<file path="src/rtl/wino_io_pkg.sv">
// Shared types and elaboration helpers for the Winograd pad I/O front end.
// Beat/word derivation, FSM state types and counter sizing live here.
package wino_io_pkg;

  typedef enum logic [0:0] {
    HUNT = 1'b0,
    FILL = 1'b1
  } asm_state_e;

  typedef enum logic [0:0] {
    IDLE = 1'b0,
    SEND = 1'b1
  } ser_state_e;

  function automatic int beats_of(input int data_w, input int pin_w);
    return data_w / pin_w;
  endfunction

  function automatic bit width_ok(input int data_w, input int pin_w);
    return (pin_w > 0) && ((data_w % pin_w) == 0);
  endfunction

  // Width needed to hold 0..n-1; never narrower than one bit.
  function automatic int clog2(input int n);
    int w;
    w = 1;
    while ((1 << w) < n) begin
      w = w + 1;
    end
    return w;
  endfunction

endpackage

</file>
<file path="src/rtl/wino_out_ser.sv">
// Result serialiser: captures one core result and streams it onto the output
// pins, sample 0 first and least-significant slice first within each word.
module wino_out_ser
  import wino_io_pkg::*;
#(
  parameter int PIN_W  = 10,
  parameter int DATA_W = 10,
  parameter int N_OUT  = 2
) (
  input  logic                    clk,
  input  logic                    rst,
  input  logic [N_OUT*DATA_W-1:0] res_data,
  input  logic                    res_vld,
  output logic                    res_rdy,
  output logic [PIN_W-1:0]        dout,
  output logic                    dout_vld
);

  localparam int BEATS = beats_of(DATA_W, PIN_W);
  localparam int NB    = N_OUT * BEATS;
  localparam int CW    = clog2(NB);
  localparam int RW    = N_OUT * DATA_W;
  localparam logic [CW-1:0] LAST = CW'(NB - 1);

  ser_state_e          r_state;
  logic [CW-1:0]       r_cnt;
  logic [RW-1:0]       r_shift;
  logic [PIN_W-1:0]    r_dout;
  logic                r_dout_vld;
  logic                r_res_rdy;

  ser_state_e          w_state_nx;
  logic [CW-1:0]       w_cnt_nx;
  logic [RW-1:0]       w_shift_nx;
  logic [PIN_W-1:0]    w_dout_nx;
  logic                w_vld_nx;
  logic                w_rdy_nx;
  logic                w_acc;
  logic                w_last;

  assign w_acc  = res_vld & r_res_rdy;
  assign w_last = (r_state == SEND) && (r_cnt == LAST);

  // A new result can be taken in IDLE or on the final beat, so back-to-back
  // results stream with no bubble; res_rdy is precomputed for the next cycle.
  always_comb begin
    w_state_nx = r_state;
    w_cnt_nx   = r_cnt;
    w_shift_nx = r_shift;
    w_dout_nx  = r_dout;
    w_vld_nx   = r_dout_vld;
    if (w_acc) begin
      w_state_nx = SEND;
      w_cnt_nx   = '0;
      w_dout_nx  = res_data[PIN_W-1:0];
      w_shift_nx = res_data >> PIN_W;
      w_vld_nx   = 1'b1;
    end else if (r_state == SEND) begin
      if (w_last) begin
        w_state_nx = IDLE;
        w_vld_nx   = 1'b0;
      end else begin
        w_cnt_nx   = r_cnt + CW'(1);
        w_dout_nx  = r_shift[PIN_W-1:0];
        w_shift_nx = r_shift >> PIN_W;
        w_vld_nx   = 1'b1;
      end
    end else begin
      w_vld_nx = 1'b0;
    end
    w_rdy_nx = (w_state_nx == IDLE) || (w_cnt_nx == LAST);
  end

  always_ff @(posedge clk or posedge rst) begin
    if (rst) begin
      r_state    <= IDLE;
      r_cnt      <= '0;
      r_shift    <= '0;
      r_dout     <= '0;
      r_dout_vld <= 1'b0;
      r_res_rdy  <= 1'b1;
    end else begin
      r_state    <= w_state_nx;
      r_cnt      <= w_cnt_nx;
      r_shift    <= w_shift_nx;
      r_dout     <= w_dout_nx;
      r_dout_vld <= w_vld_nx;
      r_res_rdy  <= w_rdy_nx;
    end
  end

  assign res_rdy  = r_res_rdy;
  assign dout     = r_dout;
  assign dout_vld = r_dout_vld;

endmodule

</file>
<file path="src/rtl/wino_pad_io.sv">
// Pin-side I/O front end: assembles narrow input beats into tiles for the core
// and serialises core results back to the pins, with sticky framing/drop flags.
module wino_pad_io
  import wino_io_pkg::*;
#(
  parameter int PIN_W  = 10,
  parameter int DATA_W = 10,
  parameter int N_IN   = 4,
  parameter int N_OUT  = 2
) (
  input  logic                    clk,
  input  logic                    rst,
  input  logic [PIN_W-1:0]        din,
  input  logic                    din_vld,
  input  logic                    din_sof,
  output logic [N_IN*DATA_W-1:0]  tile_data,
  output logic                    tile_vld,
  input  logic                    tile_rdy,
  input  logic [N_OUT*DATA_W-1:0] res_data,
  input  logic                    res_vld,
  output logic                    res_rdy,
  output logic [PIN_W-1:0]        dout,
  output logic                    dout_vld,
  input  logic                    err_clr,
  output logic                    ovf_err,
  output logic                    sof_err
);

  localparam int BEATS = beats_of(DATA_W, PIN_W);
  localparam int NBI   = N_IN * BEATS;
  localparam int IW    = clog2(NBI);
  localparam int TW    = N_IN * DATA_W;
  localparam logic [IW-1:0] LAST_IDX = IW'(NBI - 1);

  if (!width_ok(DATA_W, PIN_W)) begin : g_bad_width
    $error("wino_pad_io: DATA_W must be an integer multiple of PIN_W");
  end

  asm_state_e       r_state;
  logic [IW-1:0]    r_idx;
  logic [TW-1:0]    r_buf;
  logic [TW-1:0]    r_tile_data;
  logic             r_tile_vld;
  logic             r_ovf_err;
  logic             r_sof_err;

  logic             w_beat;
  logic             w_sof_viol;
  logic [IW-1:0]    w_wr_idx;
  logic             w_last;
  logic             w_hold_free;
  logic             w_ovf_set;
  logic [TW-1:0]    w_tile;

  assign w_beat      = din_vld & ((r_state == FILL) | din_sof);
  assign w_sof_viol  = din_vld & din_sof & (r_state == FILL) & (r_idx != '0);
  assign w_wr_idx    = w_sof_viol ? '0 : r_idx;
  assign w_last      = w_beat & (w_wr_idx == LAST_IDX);
  assign w_hold_free = ~r_tile_vld | tile_rdy;
  assign w_ovf_set   = w_last & ~w_hold_free;

  // Beat k of a tile lands at bit k*PIN_W, giving sample-0/LS-slice-first order.
  always_comb begin
    w_tile = r_buf;
    w_tile[w_wr_idx*PIN_W +: PIN_W] = din;
  end

  always_ff @(posedge clk or posedge rst) begin
    if (rst) begin
      r_state <= HUNT;
      r_idx   <= '0;
      r_buf   <= '0;
    end else if (w_beat) begin
      r_buf <= w_tile;
      if (w_last) begin
        r_state <= HUNT;
        r_idx   <= '0;
      end else begin
        r_state <= FILL;
        r_idx   <= w_wr_idx + IW'(1);
      end
    end
  end

  // A completed tile is dropped rather than overwriting an unconsumed one.
  always_ff @(posedge clk or posedge rst) begin
    if (rst) begin
      r_tile_data <= '0;
      r_tile_vld  <= 1'b0;
    end else if (w_last && w_hold_free) begin
      r_tile_data <= w_tile;
      r_tile_vld  <= 1'b1;
    end else if (tile_rdy) begin
      r_tile_vld  <= 1'b0;
    end
  end

  always_ff @(posedge clk or posedge rst) begin
    if (rst) begin
      r_ovf_err <= 1'b0;
      r_sof_err <= 1'b0;
    end else begin
      r_ovf_err <= w_ovf_set | (r_ovf_err & ~err_clr);
      r_sof_err <= w_sof_viol | (r_sof_err & ~err_clr);
    end
  end

  wino_out_ser #(
    .PIN_W  (PIN_W),
    .DATA_W (DATA_W),
    .N_OUT  (N_OUT)
  ) u_out_ser (
    .clk      (clk),
    .rst      (rst),
    .res_data (res_data),
    .res_vld  (res_vld),
    .res_rdy  (res_rdy),
    .dout     (dout),
    .dout_vld (dout_vld)
  );

  assign tile_data = r_tile_data;
  assign tile_vld  = r_tile_vld;
  assign ovf_err   = r_ovf_err;
  assign sof_err   = r_sof_err;

endmodule

</file>
<file path="config.mk">
export PLATFORM = ihp-sg13g2
export DESIGN_NAME = wino_pad_io
export DESIGN_NICKNAME = d
export VERILOG_FILES = /design/src/rtl/wino_io_pkg.sv /design/src/rtl/wino_out_ser.sv /design/src/rtl/wino_pad_io.sv
export SDC_FILE = /design/constraint.sdc
export NUM_CORES = 1
export LEC_CHECK = 0
export BUFFER_PORTS_ARGS = -buffer_cell sg13g2_buf_2
export CAP_MARGIN = 10
export CORE_ASPECT_RATIO = 0.75
export CORE_MARGIN = 30
export CORE_UTILIZATION = 50
export CTS_BUF_LIST = sg13g2_buf_4
export DETAILED_ROUTE_END_ITERATION = 10
export PLACE_DENSITY = 0.77
export SYNTH_ARGS = -nofsm -noshare
export SYNTH_HDL_FRONTEND = slang
export SYNTH_HIERARCHICAL = 1
export SYNTH_SLANG_ARGS = --single-unit
</file>
<file path="constraint.sdc">
create_clock -name clk -period 4.99 [get_ports clk]
set_clock_uncertainty 0.2 [all_clocks]
set_input_delay 0.7485 -clock clk [delete_from_list [all_inputs] [get_ports clk]]
set_output_delay 0.7485 -clock clk [all_outputs]
set_load 0.05 [all_outputs]
</file>
==> impl_metrics.env, run 1 <==
export IMPL_status="finished, violations left"
export IMPL_violations="max-fanout violations"
export IMPL_r2r_start="r_state"
export IMPL_ys_ff_latch=99
export IMPL_r2r_slack_ns=3.06
export IMPL_hold_start="tile_data[15]"
export IMPL_cp_arrival_ns=2.18
export IMPL_total_power_mw=2.741
export IMPL_clock_fmax_mhz=451.6
export IMPL_diodes=0
export IMPL_critPathLaunchType="input pin"
export IMPL_rsz0062_at_grt="false"
export IMPL_synth_warnings=4
export IMPL_fp_dieH_um=165.9
export IMPL_detailed_place_hpwl_um=11440
export IMPL_cts_htree_levels=4
export IMPL_final_area_um2=8644
export IMPL_grt_pass1_vias=2995
export IMPL_synth_cell_type_count=20
export IMPL_min_path_cells=2
export IMPL_final_nets=504
export IMPL_post_cts_setup_buffers=0
export IMPL_cts_buffers=17
export IMPL_netlist_instances=340
export IMPL_cts_buffer_depth=2
export IMPL_place_inst=448
export IMPL_fp_coreArea_um2=14350
export IMPL_cp_max_fo=8
export IMPL_io_pins=92
export IMPL_routed_wl_metal3_um=6357
export IMPL_period_needed_ns=2.215
export IMPL_report_final_slew_viol_count=0
export IMPL_gr_total_overflow=0
export IMPL_gp_congestion=0.5289
export IMPL_p_leak_nw=415.7
export IMPL_cts_hold_buf=0
export IMPL_metal4_length_um=94
export IMPL_tightest_slew_ns=0.3001
export IMPL_most_common_layout_cells="dfrbpq_1 (99), buf_2 (91), nand2_1 (78)"
export IMPL_fin_setup_tns_ns=0
export IMPL_clock_sinks=99
export IMPL_clock_latency_ns=0.28
export IMPL_cts_resized=0
export IMPL_hold_end="tile_data[15]"
export IMPL_tap_cells=0
export IMPL_final_cells=478
export IMPL_synth_seq_area_share=0.6489
export IMPL_hold_path_class="register to register"
export IMPL_wire_per_inst_um=29.94
export IMPL_syn_area_per_cell_um2=21.98
export IMPL_placed_area_um2=8326
export IMPL_grt_max_degree=17
export IMPL_firstDrtPassIters=4
export IMPL_slew_headroom=0.8803
export IMPL_endpoint_kind="register"
export IMPL_hold_viol_final=0
export IMPL_syn_nets=377
export IMPL_dieWidth_um=201.2
export IMPL_clockRootBuffer="buf_4"
export IMPL_finalWirelength_um=14310
export IMPL_track_usage=0.05787
export IMPL_drc=0
export IMPL_portBuffers=91
export IMPL_syn_to_final_growth_pct=15.66
export IMPL_crit_required_ns=4.96
export IMPL_netlist_area_um2=7474
export IMPL_floorplan_rows=27
export IMPL_power_density_nw_per_um2=317.1
export IMPL_final_common_cell="dfrbpq_1"
export IMPL_dieArea_um2=33370
export IMPL_via_per_inst=5.816
export IMPL_post_route_period_util=0.4438
export IMPL_drt_iter0_drc=121
export IMPL_ir_drop_mv=2.692
export IMPL_layout_drive_gt1_share=0.2301
export IMPL_wirelength_metal2_um=7859
export IMPL_reg2reg_to="tile_data[38]"
export IMPL_holdWs_ns=0.08538
export IMPL_drv_cap=0
export IMPL_vias=2780
export IMPL_worstSetupPathType="input pin to register"
export IMPL_drv_fanout=1
export IMPL_antenna_found_initial=0
export IMPL_r2r_cells=6
export IMPL_initial_core_util=0.5207
export IMPL_setup_viol=0
export IMPL_path_clk_slew_ns=0.05
export IMPL_cts_tree="built"
export IMPL_grt_first_pass_wirelength_um=21470
export IMPL_drt_antenna_violating_nets=0
layer usage:
metal | track usage | up-vias | share of wire
Metal2 | 0.1402 | 1279 | 0.55
Metal5 | 0 | - | 0
Metal4 | 0 | 0 | 0.0066
Metal1 | - | 1474 | -
Metal3 | 0.09524 | 27 | 0.44
cell type report:
class / instances / area [um^2]
Fill cell: 703 / 5710
Multi-Input combinational cell: 210 / 2326
Inverter: 13 / 70.76
Clock buffer: 17 / 246.8
Sequential cell: 99 / 4850
Clock inverter: 13 / 70.76
Timing Repair Buffer: 126 / 1080
power breakdown:
group | internal (mW) | switching [mW] | total, mW
Clock | 0.133 | 0.174 | 0.307
Combinational | 0.293 | 0.525 | 0.819
Sequential | 1.50 | 0.113 | 1.61
flip-flops by register name, summed over array words and instances (netlist names), 2 cells and up:
| register | cells |
|---|---|
| tile_data | 40 |
| r_buf | 30 |
| u_out_ser/dout | 10 |
| u_out_ser/r_shift | 10 |
| r_idx | 2 |
metrics by stage:
step,util,worst slack [ns]
after floorplan,-,2.512
after global placement,0.5801,2.594
after detailed placement,0.5801,2.510
after CTS,0.6022,2.805
after global routing,0.6022,2.694
final,0.6022,2.775
cell families (layout without fill, tap and decap cells):
family / Yosys count / after routing / share of synthesized area
XOR/XNOR: 1 / 1 / 0.001942
multiplexers: 61 / 61 / 0.1481
flip-flops: 99 / 99 / 0.6489
buffers and inverters: 31 / 169 / 0.03982
AO/OA/AOI/OAI: 48 / 48 / 0.05827
AND/OR/NAND/NOR: 100 / 100 / 0.1029
worst max-delay path: stages:
cell     delay [ns]
buf_2          0.09
xor2_1         0.22
nand3_1        0.33
buf_1          0.24
buf_1          0.19
buf_1          0.20
mux2_1         0.17
cells in the mapped netlist:
master | n | area, um^2
dfrbpq_1 | 99 | 4850
xor2_1 | 1 | 14.52
mux2_1 | 61 | 1107
a21oi_1 | 4 | 36.29
nor2b_2 | 1 | 12.70
nor2_1 | 5 | 36.29
nand2b_1 | 5 | 45.36
buf_8 | 3 | 70.76
inv_1 | 13 | 70.76
buf_4 | 4 | 58.06
nand3_1 | 4 | 36.29
buf_2 | 10 | 90.72
buf_1 | 1 | 7.258
or2_1 | 1 | 9.072
and2_1 | 1 | 9.072
nor2b_1 | 3 | 27.22
nand2b_2 | 1 | 14.52
and3_1 | 1 | 12.70
nand2_1 | 78 | 566.1
o21ai_1 | 44 | 399.2
worst max path at each step:
stage / from / to / slack [ns] / cells past startpoint
2_1_floorplan: rst / ovf_err / 2.51 / 1
3_3_place_gp: din_sof / tile_data[38] / 2.59 / 7
3_5_place_dp: din_sof / tile_data[38] / 2.51 / 7
4_1_cts: din_sof / tile_data[38] / 2.81 / 7
5_1_grt: din_sof / tile_data[39] / 2.69 / 7
6_report: din_sof / tile_data[38] / 2.78 / 7
(Power assumes the default switching activity.)
==> run 2, diff against run 1 <==
PLACE_DENSITY = 0.81   (was 0.77)
clock period = 2 ns   (was 4.99 ns; I/O delays follow)
==> run 2 against run 1 <==
  * The run still ends with max-fanout violations unresolved
  * Count of clock-buffer cells in the layout unchanged
  * Sequential cell count unchanged
  * Total power increased to 2.5 times the previous value
  * Critical endpoint is now tile_data[36]
  * Wire length increased by 2.3%
==> impl_metrics.env, run 2 (synthesis results as in run 1) <==
export IMPL_status="finished, violations left"
export IMPL_violations="max-fanout violations"
export IMPL_drt_iter0_drc=114
export IMPL_cp_arrival_ns=1.71
export IMPL_dieArea_um2=33370
export IMPL_rsz0062_at_grt="false"
export IMPL_path_buf_inv=5
export IMPL_period_needed_ns=1.747
export IMPL_clock_fmax_mhz=572.4
export IMPL_p_leak_nw=400.8
export IMPL_top_usage_layer="Metal2"
export IMPL_dieWidth_um=201.2
export IMPL_gr_total_overflow=0
export IMPL_ir_drop_mv=7.196
export IMPL_path_clk_slew_ns=0.05
export IMPL_wire_per_inst_um=29.46
export IMPL_cts_htree_levels=4
export IMPL_r2r_start="r_state"
export IMPL_slew_headroom=0.9085
export IMPL_finalWirelength_um=14640
export IMPL_diodes=0
export IMPL_io_pins=92
export IMPL_dp_slack_ns=0.3343
export IMPL_reg2reg_to="tile_data[36]"
export IMPL_clock_sinks=99
export IMPL_fp_coreArea_um2=14350
export IMPL_drc=0
export IMPL_layout_drive_gt1_share=0.2254
export IMPL_most_common_layout_cells="dfrbpq_1 (99), buf_2 (92), nand2_1 (78)"
export IMPL_drt_antenna_violating_nets=0
export IMPL_cp_max_fo=7
export IMPL_final_nets=523
export IMPL_portBuffers=91
export IMPL_detailed_place_hpwl_um=11740
export IMPL_grt_max_degree=17
export IMPL_post_route_period_util=0.8735
export IMPL_drv_cap=0
export IMPL_critPathLaunchType="input pin"
export IMPL_grt_pass1_vias=3049
export IMPL_tap_cells=0
export IMPL_firstDrtPassIters=4
export IMPL_gp_congestion=0.5108
export IMPL_place_inst=455
export IMPL_fin_setup_tns_ns=0
export IMPL_placed_area_um2=8381
export IMPL_initial_core_util=0.5207
export IMPL_critical_path_slowest_cell="dlygate4sd3_1"
export IMPL_setup_viol=0
export IMPL_grt_first_pass_wirelength_um=22280
export IMPL_grt_use_metal3=0.09377
export IMPL_largest_reg_flops=40
export IMPL_track_usage=0.05964
export IMPL_report_final_slew_viol_count=0
export IMPL_hold_viol_final=0
export IMPL_fp_dieH_um=165.9
export IMPL_final_common_cell="dfrbpq_1"
export IMPL_tightest_slew_ns=0.2295
export IMPL_use_metal4=0
export IMPL_power_density_nw_per_um2=771.9
export IMPL_setup_ws_ns=0.2530
export IMPL_worstSetupPathType="input pin to register"
export IMPL_fillCellCount=708
export IMPL_crit_chain="dlygate4sd3_1, buf_2, buf_1, and3_1, nand3_1, buf_2, buf_1, mux2_1"
export IMPL_cts_buffers=17
export IMPL_final_area_um2=8894
export IMPL_crit_required_ns=1.97
export IMPL_clock_latency_ns=0.29
export IMPL_hold_path_class="input pin to register"
export IMPL_cpPeakStageDelay_ns=0.35
export IMPL_clockRootBuffer="buf_4"
export IMPL_drv_fanout=1
export IMPL_r2r_cells=5
export IMPL_endpoint_kind="register"
export IMPL_vias=2830
export IMPL_crit_cells=8
export IMPL_antenna_found_initial=0
export IMPL_final_cells=497
export IMPL_r2r_slack_ns=0.45
export IMPL_cts_buffer_depth=2
export IMPL_floorplan_rows=27
export IMPL_crit_family="buffers and inverters"
export IMPL_endpoint="tile_data[36]"
export IMPL_crit_path_start="din_vld"
export IMPL_syn_to_final_growth_pct=19.01
export IMPL_cts_tree="built"
export IMPL_globalRoutemetal2Util=0.1499
export IMPL_via_per_inst=5.694
-- run 2: cell type report --
type                    instances  area, um^2  share of cell area
flip-flops and latches         99        4850              0.5453
multi-input cells             210        2326              0.2615
clock buffers                  17       246.8             0.02774
repair buffers                145        1328              0.1493
inverters                      13       72.58            0.008160
clock inverters                13       70.76            0.007956
-- run 2: worst min-delay path by stage --
stage	startpoint	endpoint	cells past startpoint
2_1_floorplan	r_buf[0]	tile_data[0]	2
3_3_place_gp	tile_data[16]	tile_data[16]	2
3_5_place_dp	tile_data[16]	tile_data[16]	2
4_1_cts	din[8]	tile_data[38]	2
5_1_grt	din[3]	r_buf[13]	2
6_report	din[9]	r_buf[29]	2
-- run 2: metal layers --
metal   wire (um)  share of wire
Metal5          0              0
Metal4        102         0.0070
Metal3       6376           0.44
Metal2       8162           0.56
-- run 2: through the flow --
step                power (mW)  hold slack, ns  utilization
floorplan                5.491         0.07222            -
global placement         6.082         0.07060       0.5839
detailed placement       6.165         0.07469       0.5839
CTS                      6.936         0.02226       0.6196
global route             7.179        0.001468       0.6196
finish                   6.865         0.03721       0.6196
-- run 2: what timing repair did --
item / CTS / global route
setup buffers: 0 / 0
resized for setup: 0 / 0
endpoints found under the hold margin: 12 / 0
setup endpoints to repair: 0 / 0
hold buffers: 12 / 0
-- run 2: report_power, final --
group | switching (mW) | internal, mW
logic | 1.30 | 0.748
registers | 0.303 | 3.75
clock network | 0.431 | 0.331
==> run 3, diff against run 2 <==
PLACE_DENSITY = not set   (was 0.81)
PLACE_DENSITY_LB_ADDON = 0.25   (was not set)
==> run 3 against run 2 <==
  * The flow still finishes with violations (max-fanout violations)
  * Cell count increased by 0.20%
  * Highest routed layer unchanged
  * Sequential share of layout area shrank 0.18 points
  * Clock power fell by 0.5%
  * Register-to-register slack got worse by 0.08 ns
  * Global-route usage down 0.12 points
  * Critical endpoint is now tile_data[6]
  * Via count is 1.7% lower
==> impl_metrics.env, run 3 (synthesis results as in run 1) <==
export IMPL_tap_cells=0
export IMPL_swShare=0.2930
export IMPL_clock_sinks=99
export IMPL_grt_first_pass_wirelength_um=21740
export IMPL_setup_viol=0
export IMPL_gr_total_overflow=0
export IMPL_detailed_place_hpwl_um=11370
export IMPL_critPathLaunchType="input pin"
export IMPL_drt_iter0_drc=77
export IMPL_setup_ws_ns=0.2977
export IMPL_final_cells=498
export IMPL_post_cts_setup_buffers=0
export IMPL_switchingPower_mw=2.005
export IMPL_place_inst=456
export IMPL_cts_buffers=17
export IMPL_grt_max_degree=17
export IMPL_drc=0
export IMPL_fillCellCount=704
export IMPL_fin_setup_tns_ns=0
export IMPL_cts_buffer_depth=2
export IMPL_grt_pass1_vias=3155
export IMPL_total_power_mw=6.845
export IMPL_most_common_layout_cells="dfrbpq_1 (99), buf_2 (92), nand2_1 (78)"
export IMPL_fp_dieH_um=165.9
export IMPL_cts_tree="built"
export IMPL_drv_cap=0
export IMPL_crit_path_start="din_vld"
export IMPL_final_area_um2=8923
export IMPL_pwr_share_clk=0.111
export IMPL_io_pins=92
export IMPL_r2r_start="r_state"
export IMPL_endpoint="tile_data[6]"
export IMPL_drt_antenna_violating_nets=0
export IMPL_crit_required_ns=1.96
export IMPL_dieArea_um2=33370
export IMPL_cp_max_fo=8
export IMPL_hold_path_class="input pin to register"
export IMPL_vias=2782
export IMPL_dieWidth_um=201.2
export IMPL_combPwrFrac=0.301
export IMPL_clock_fmax_mhz=587.5
export IMPL_diodes=0
export IMPL_slew_headroom=0.8536
export IMPL_clockRootBuffer="buf_4"
export IMPL_p_leak_nw=397.9
export IMPL_initial_core_util=0.5207
export IMPL_syn_to_final_growth_pct=19.40
export IMPL_fp_coreArea_um2=14350
export IMPL_antenna_found_initial=0
export IMPL_gp_congestion=0.5159
export IMPL_violations="max-fanout violations"
export IMPL_clock_latency_ns=0.29
export IMPL_wire_per_inst_um=28.48
export IMPL_worstSetupPathType="input pin to register"
export IMPL_rsz0062_at_grt="false"
export IMPL_drv_fanout=1
export IMPL_portBuffers=91
export IMPL_r2r_cells=5
export IMPL_via_per_inst=5.586
export IMPL_ir_drop_mv=5.737
export IMPL_cp_arrival_ns=1.66
export IMPL_endpoint_kind="register"
export IMPL_power_frac_seq=0.588
export IMPL_track_usage=0.05839
export IMPL_floorplan_rows=27
export IMPL_cts_htree_levels=4
export IMPL_final_nets=524
export IMPL_placed_area_um2=8410
export IMPL_period_needed_ns=1.702
export IMPL_multi_input_area_um2=2326
export IMPL_status="finished, violations left"
export IMPL_largest_reg_flops=40
export IMPL_post_route_period_util=0.8511
export IMPL_hold_viol_final=0
export IMPL_tightest_slew_ns=0.3672
export IMPL_path_clk_slew_ns=0.05
export IMPL_finalWirelength_um=14180
export IMPL_report_final_slew_viol_count=0
export IMPL_metal4_length_um=65
export IMPL_intPower_mw=4.839
export IMPL_dp_slack_ns=0.2132
export IMPL_routed_wl_metal3_um=6560
export IMPL_power_density_nw_per_um2=767.1
export IMPL_wirelength_metal2_um=7558
export IMPL_layout_drive_gt1_share=0.2309
export IMPL_final_common_cell="dfrbpq_1"
export IMPL_r2r_slack_ns=0.37
export IMPL_reg2reg_to="tile_data[6]"
export IMPL_firstDrtPassIters=4
export IMPL_seqCellArea_um2=4850
-- run 3: cell count changes in the layout (fill, tap and decap cells not counted) --
cell | before | now
buf_4 | 17 | 20
buf_1 | 41 | 39
-- run 3: final cells by class --
cell class,count,share of cell area
flip-flops and latches,99,0.5435
multi-input cells,210,0.2607
repair buffers,146,0.1521
clock buffers,17,0.02765
inverters,13,0.008133
clock inverters,13,0.007930
-- run 3: worst min-delay path by stage --
stage,cells after the start,endpoint,startpoint
global route,2,r_buf[5],din[5]
CTS,2,tile_data[35],din[5]
finish,2,r_buf[15],din[5]
detailed placement,2,tile_data[26],tile_data[26]
floorplan,2,tile_data[0],r_buf[0]
global placement,2,tile_data[24],tile_data[24]
-- run 3: worst max-delay path: stages --
cell	delay (ns)
dlygate4sd3_1	0.35
buf_2	0.11
and3_1	0.14
nand3_1	0.31
buf_4	0.19
buf_1	0.14
o21ai_1	0.11
-- run 3: routing by layer --
metal / global-route usage / share of wire
Metal5: 0 / 0
Metal4: 0 / 0.0046
Metal3: 0.09859 / 0.46
Metal2: 0.1384 / 0.53
-- run 3: power by group through the flow --
stage / clock network [mW] / registers [mW] / logic (mW)
after global placement: 0 / 4.05 / 2.05
final: 0.758 / 4.02 / 2.06
after floorplan: 0 / 4.68 / 0.807
after CTS: 0.786 / 4.03 / 2.10
after global routing: 0.842 / 4.08 / 2.24
after detailed placement: 0 / 4.06 / 2.09
-- run 3: repair_timing --
action,in CTS,in global routing
gates resized for setup,0,0
hold buffers,12,0
endpoints found under the hold margin,13,0
-- run 3: per-stage QoR --
stage | util | hold slack, ns
floorplan | - | 0.07222
global placement | 0.5859 | 0.07061
detailed placement | 0.5859 | 0.07446
CTS | 0.6217 | 0.01818
global route | 0.6217 | 0.003014
finish | 0.6217 | 0.02975
